File: src/rtl/sign_extender_pkg.sv
// sign_extender_pkg: immediate-format encodings and datapath widths shared by the extender and its users.
// Revision 1.0
`default_nettype none

`ifndef SIGN_EXTENDER_PKG_MACROS
`define SIGN_EXTENDER_PKG_MACROS
`define Itype  2'b00
`define Dtype  2'b01
`define CBtype 2'b10
`define Btype  2'b11
`endif

package sign_extender_pkg;

  localparam int INSTR_W = 26;
  localparam int DATA_W  = 64;

  localparam logic [1:0] Itype  = 2'b00;
  localparam logic [1:0] Dtype  = 2'b01;
  localparam logic [1:0] CBtype = 2'b10;
  localparam logic [1:0] Btype  = 2'b11;

endpackage

`default_nettype wire

File: src/rtl/sign_extender.sv
// sign_extender: selects the immediate field by format, extends it to 64 bits, and offers a registered copy.
// Revision 1.0
`default_nettype none

module sign_extender
  import sign_extender_pkg::*;
(
  input  logic                 clk,
  input  logic                 rst_n,
  input  logic [INSTR_W-1:0]   Instruction,
  input  logic [1:0]           SignOp,
  output logic [DATA_W-1:0]    SignExOut,
  output logic [DATA_W-1:0]    SignExOutQ
);

  logic [DATA_W-1:0] sign_ex_d;
  logic [DATA_W-1:0] sign_ex_q;

  // Branch formats carry word offsets, hence the two appended zero bits.
  always_comb begin
    sign_ex_d = '0;
    case (SignOp)
      Itype:   sign_ex_d = {52'b0, Instruction[21:10]};
      Dtype:   sign_ex_d = {{55{Instruction[20]}}, Instruction[20:12]};
      CBtype:  sign_ex_d = {{43{Instruction[23]}}, Instruction[23:5], 2'b00};
      Btype:   sign_ex_d = {{36{Instruction[25]}}, Instruction[25:0], 2'b00};
      default: sign_ex_d = '0;
    endcase
  end

  always_ff @(posedge clk or negedge rst_n) begin
    if (!rst_n) begin
      sign_ex_q <= '0;
    end else begin
      sign_ex_q <= sign_ex_d;
    end
  end

  assign SignExOut  = sign_ex_d;
  assign SignExOutQ = sign_ex_q;

endmodule

`default_nettype wire

File: config.mk
export PLATFORM = ihp-sg13g2
export DESIGN_NAME = sign_extender
export DESIGN_NICKNAME = d
export VERILOG_FILES = /design/src/rtl/sign_extender_pkg.sv /design/src/rtl/sign_extender.sv
export SDC_FILE = /design/constraint.sdc
export NUM_CORES = 1
export LEC_CHECK = 0
export BUFFER_PORTS_ARGS = -buffer_cell sg13g2_buf_2
export CORE_ASPECT_RATIO = 0.75
export CORE_MARGIN = 35
export CORE_UTILIZATION = 38
export DETAILED_ROUTE_END_ITERATION = 7
export GPL_ROUTABILITY_DRIVEN = 0
export PLACE_DENSITY = 0.79
export SYNTH_ARGS = -nofsm -noshare
export SYNTH_HDL_FRONTEND = slang
export SYNTH_SLANG_ARGS = --single-unit
File: constraint.sdc
create_clock -name clk -period 0.8 [get_ports clk]
set_input_delay 0.04 -clock clk [delete_from_list [all_inputs] [get_ports clk]]
set_output_delay 0.04 -clock clk [all_outputs]
set_load 0.01 [all_outputs]
==> flow_summary.json <==
{
  "clk_pin_slew_worst_paths_ns": 0.06,
  "worstSetupStartpointType": "register",
  "syn_nets": 187,
  "critical-path-top-delay-family": "buffers and inverters",
  "drc": 0,
  "dr_wl_metal4_um": 14,
  "endpoint_kind": "output port",
  "crit_required_ns": 0.76,
  "hold_violations": 0,
  "place.port_buffers": 157,
  "synth_area_per_cell_um2": 20.2,
  "timing.fmax_mhz": 1220,
  "netlist_area_um2": 3170,
  "drt_iter0_markers": 59,
  "yosys.area.top_type": "dfrbpq_1",
  "grt_use_total_pct": 5.63,
  "dp_slack_ns": 0.0000494,
  "ir_worst_vdd_v": 0.00537,
  "worstSetupPathType": "reg2out",
  "grt_max_degree": 12,
  "fp-row-count": 20,
  "chipWidth_um": 175,
  "critPathArrivalTime_ns": 0.78,
  "synthCells": 157,
  "wl_metal3_mm": 4.70,
  "p_leak_uw": 0.259,
  "cts_buffers": 5,
  "n_antenna_cell": 0,
  "cp.depth": 5,
  "synth-seq-area-share_pct": 43.3,
  "path_buf_inv": 5,
  "cts_buffer_depth": 2,
  "largest_reg_flops": 28,
  "final_antenna_net_count": 0,
  "wl_per_cell_um": 42.7,
  "crit_start": "SignExOutQ[58]",
  "syn_to_final_growth_pct": 43.0,
  "nWellTaps": 0,
  "crit_end": "SignExOutQ[47]",
  "ios": 158,
  "clk_root_buffer_cell": "buf_4",
  "vias": 1336,
  "dr.pass1.iters": 4,
  "viasPerCell": 4.88,
  "yosysTopAreaCellShare_pct": 43.3,
  "fillerInstances": 421,
  "place_area_um2": 4150,
  "slew_headroom_pct": 94.7,
  "ys_ff_latch": 28,
  "cts.sinks": 28,
  "cp_common_cell": "buf_16",
  "postCtsHoldBufs": 0,
  "fin_area_um2": 4530,
  "violations": "setup timing",
  "drv_fanout": 0,
  "antenna_found_initial": 0,
  "cp_max_fo": 8,
  "cp_slowest_cell": "dfrbpq_2",
  "cts_tree": "done",
  "critPathMaxStageDelay_ns": 0.20,
  "layout_min_cycle_time_ns": 0.818,
  "dp_hpwl_mm": 10.4,
  "crit_chain": "buf_8 -> buf_16 -> buf_16 -> buf_16 -> buf_8",
  "routed.top_layer": "Metal4",
  "layout_commonest_cell": "buf_2",
  "yosys_warnings": 1,
  "design.core.area_um2": 7950,
  "setup_viol": 13,
  "slew_viol_final": 0,
  "netlist_top_cells_area": "dfrbpq_1 43%, buf_1 16%, mux2_1 14%",
  "ys_types": 12,
  "fp.dieH_um": 149,
  "hold_path.class": "in2reg",
  "overflow": 0,
  "p_per_area_nw_per_um2": 821,
  "routed_wl_mm": 11.7,
  "fin_ws_ns": -0.0176,
  "grt_setup_unrepaired": "true",
  "layout_common_cells": "156 x buf_2, 27 x dfrbpq_1, 24 x mux2_1",
  "drive_gt1_share_pct": 69.7,
  "metal2_length_mm": 6.98,
  "grt_pass1_vias": 1482,
  "dieArea_um2": 26200,
  "initial_core_util_pct": 39.9,
  "tightest_slew_ns": 0.132,
  "nets": 306,
  "htreeDepth": 2,
  "fin_crit_sh_pct": 102,
  "drv_cap": 0,
  "fin_util_pct": 57.0,
  "grt_pass1_wl_mm": 15.0,
  "run_status": "finished with violations"
}
==> repair_timing <==
action | in CTS | in global routing
endpoints found under the setup margin | 15 | 42
resized for setup | 17 | 6
setup buffers | 3 | 1
==> power breakdown <==
part | total (µW) | switching (µW) | internal [µW]
combinational | 1190 | 551 | 634
sequential | 2020 | 18.8 | 2000
clock | 514 | 282 | 231
==> kinds of logic after synthesis <==
kind of cell / Yosys count / synth area share [%]
buffers and inverters: 80 / 25.2
and+or+nand+nor: 7 / 2.00
AOI/OAI and AO/OA: 2 / 0.572
muxes: 40 / 29.0
DFF: 28 / 43.3
==> worst min-delay path by stage <==
stage                    start       endpoint  slack [ns]  depth (start not counted)
2_1_floorplan            rst_n  SignExOutQ[0]        0.14                          0
3_3_place_gp   Instruction[11]  SignExOutQ[1]        0.25                          3
3_5_place_dp     SignExOutQ[2]  SignExOutQ[2]        0.27                          1
4_1_cts        Instruction[11]  SignExOutQ[1]        0.06                          3
5_1_grt        Instruction[11]  SignExOutQ[1]        0.07                          3
6_report       Instruction[11]  SignExOutQ[1]        0.07                          3
==> Yosys cell counts <==
library cell,number
buf_8,4
nand2_1,2
buf_16,4
mux2_1,24
a21oi_1,2
dfrbpq_1,28
and2_1,1
nand2b_1,3
mux2_2,7
nand3b_1,1
buf_1,72
mux4_1,9
==> layout make-up <==
class                   count  area [µm²]  share of cell area (%)
repair buffers            192        2090                    46.0
clock buffers               5        72.6                    1.60
multi-input cells          49        1000                    22.1
flip-flops and latches     28        1370                    30.3
==> metrics by stage <==
step	cells	hold WS (ns)	total power (µW)	TNS (ns)
after floorplan	157	0.137	2600	0
after global placement	265	0.251	3100	0
after detailed placement	265	0.272	3120	0
after CTS	273	0.0599	3750	-0.205
after global routing	274	0.0730	3870	-0.863
final	274	0.0731	3720	-0.152
==> per-layer routing <==
metal / vias up / global-route usage [%]
Metal1: 730 / -
Metal2: 602 / 14.9
Metal3: 4 / 8.41
Metal4: 0 / 0
Metal5: - / 0
No activity file was read; power rests on OpenSTA's default activity.
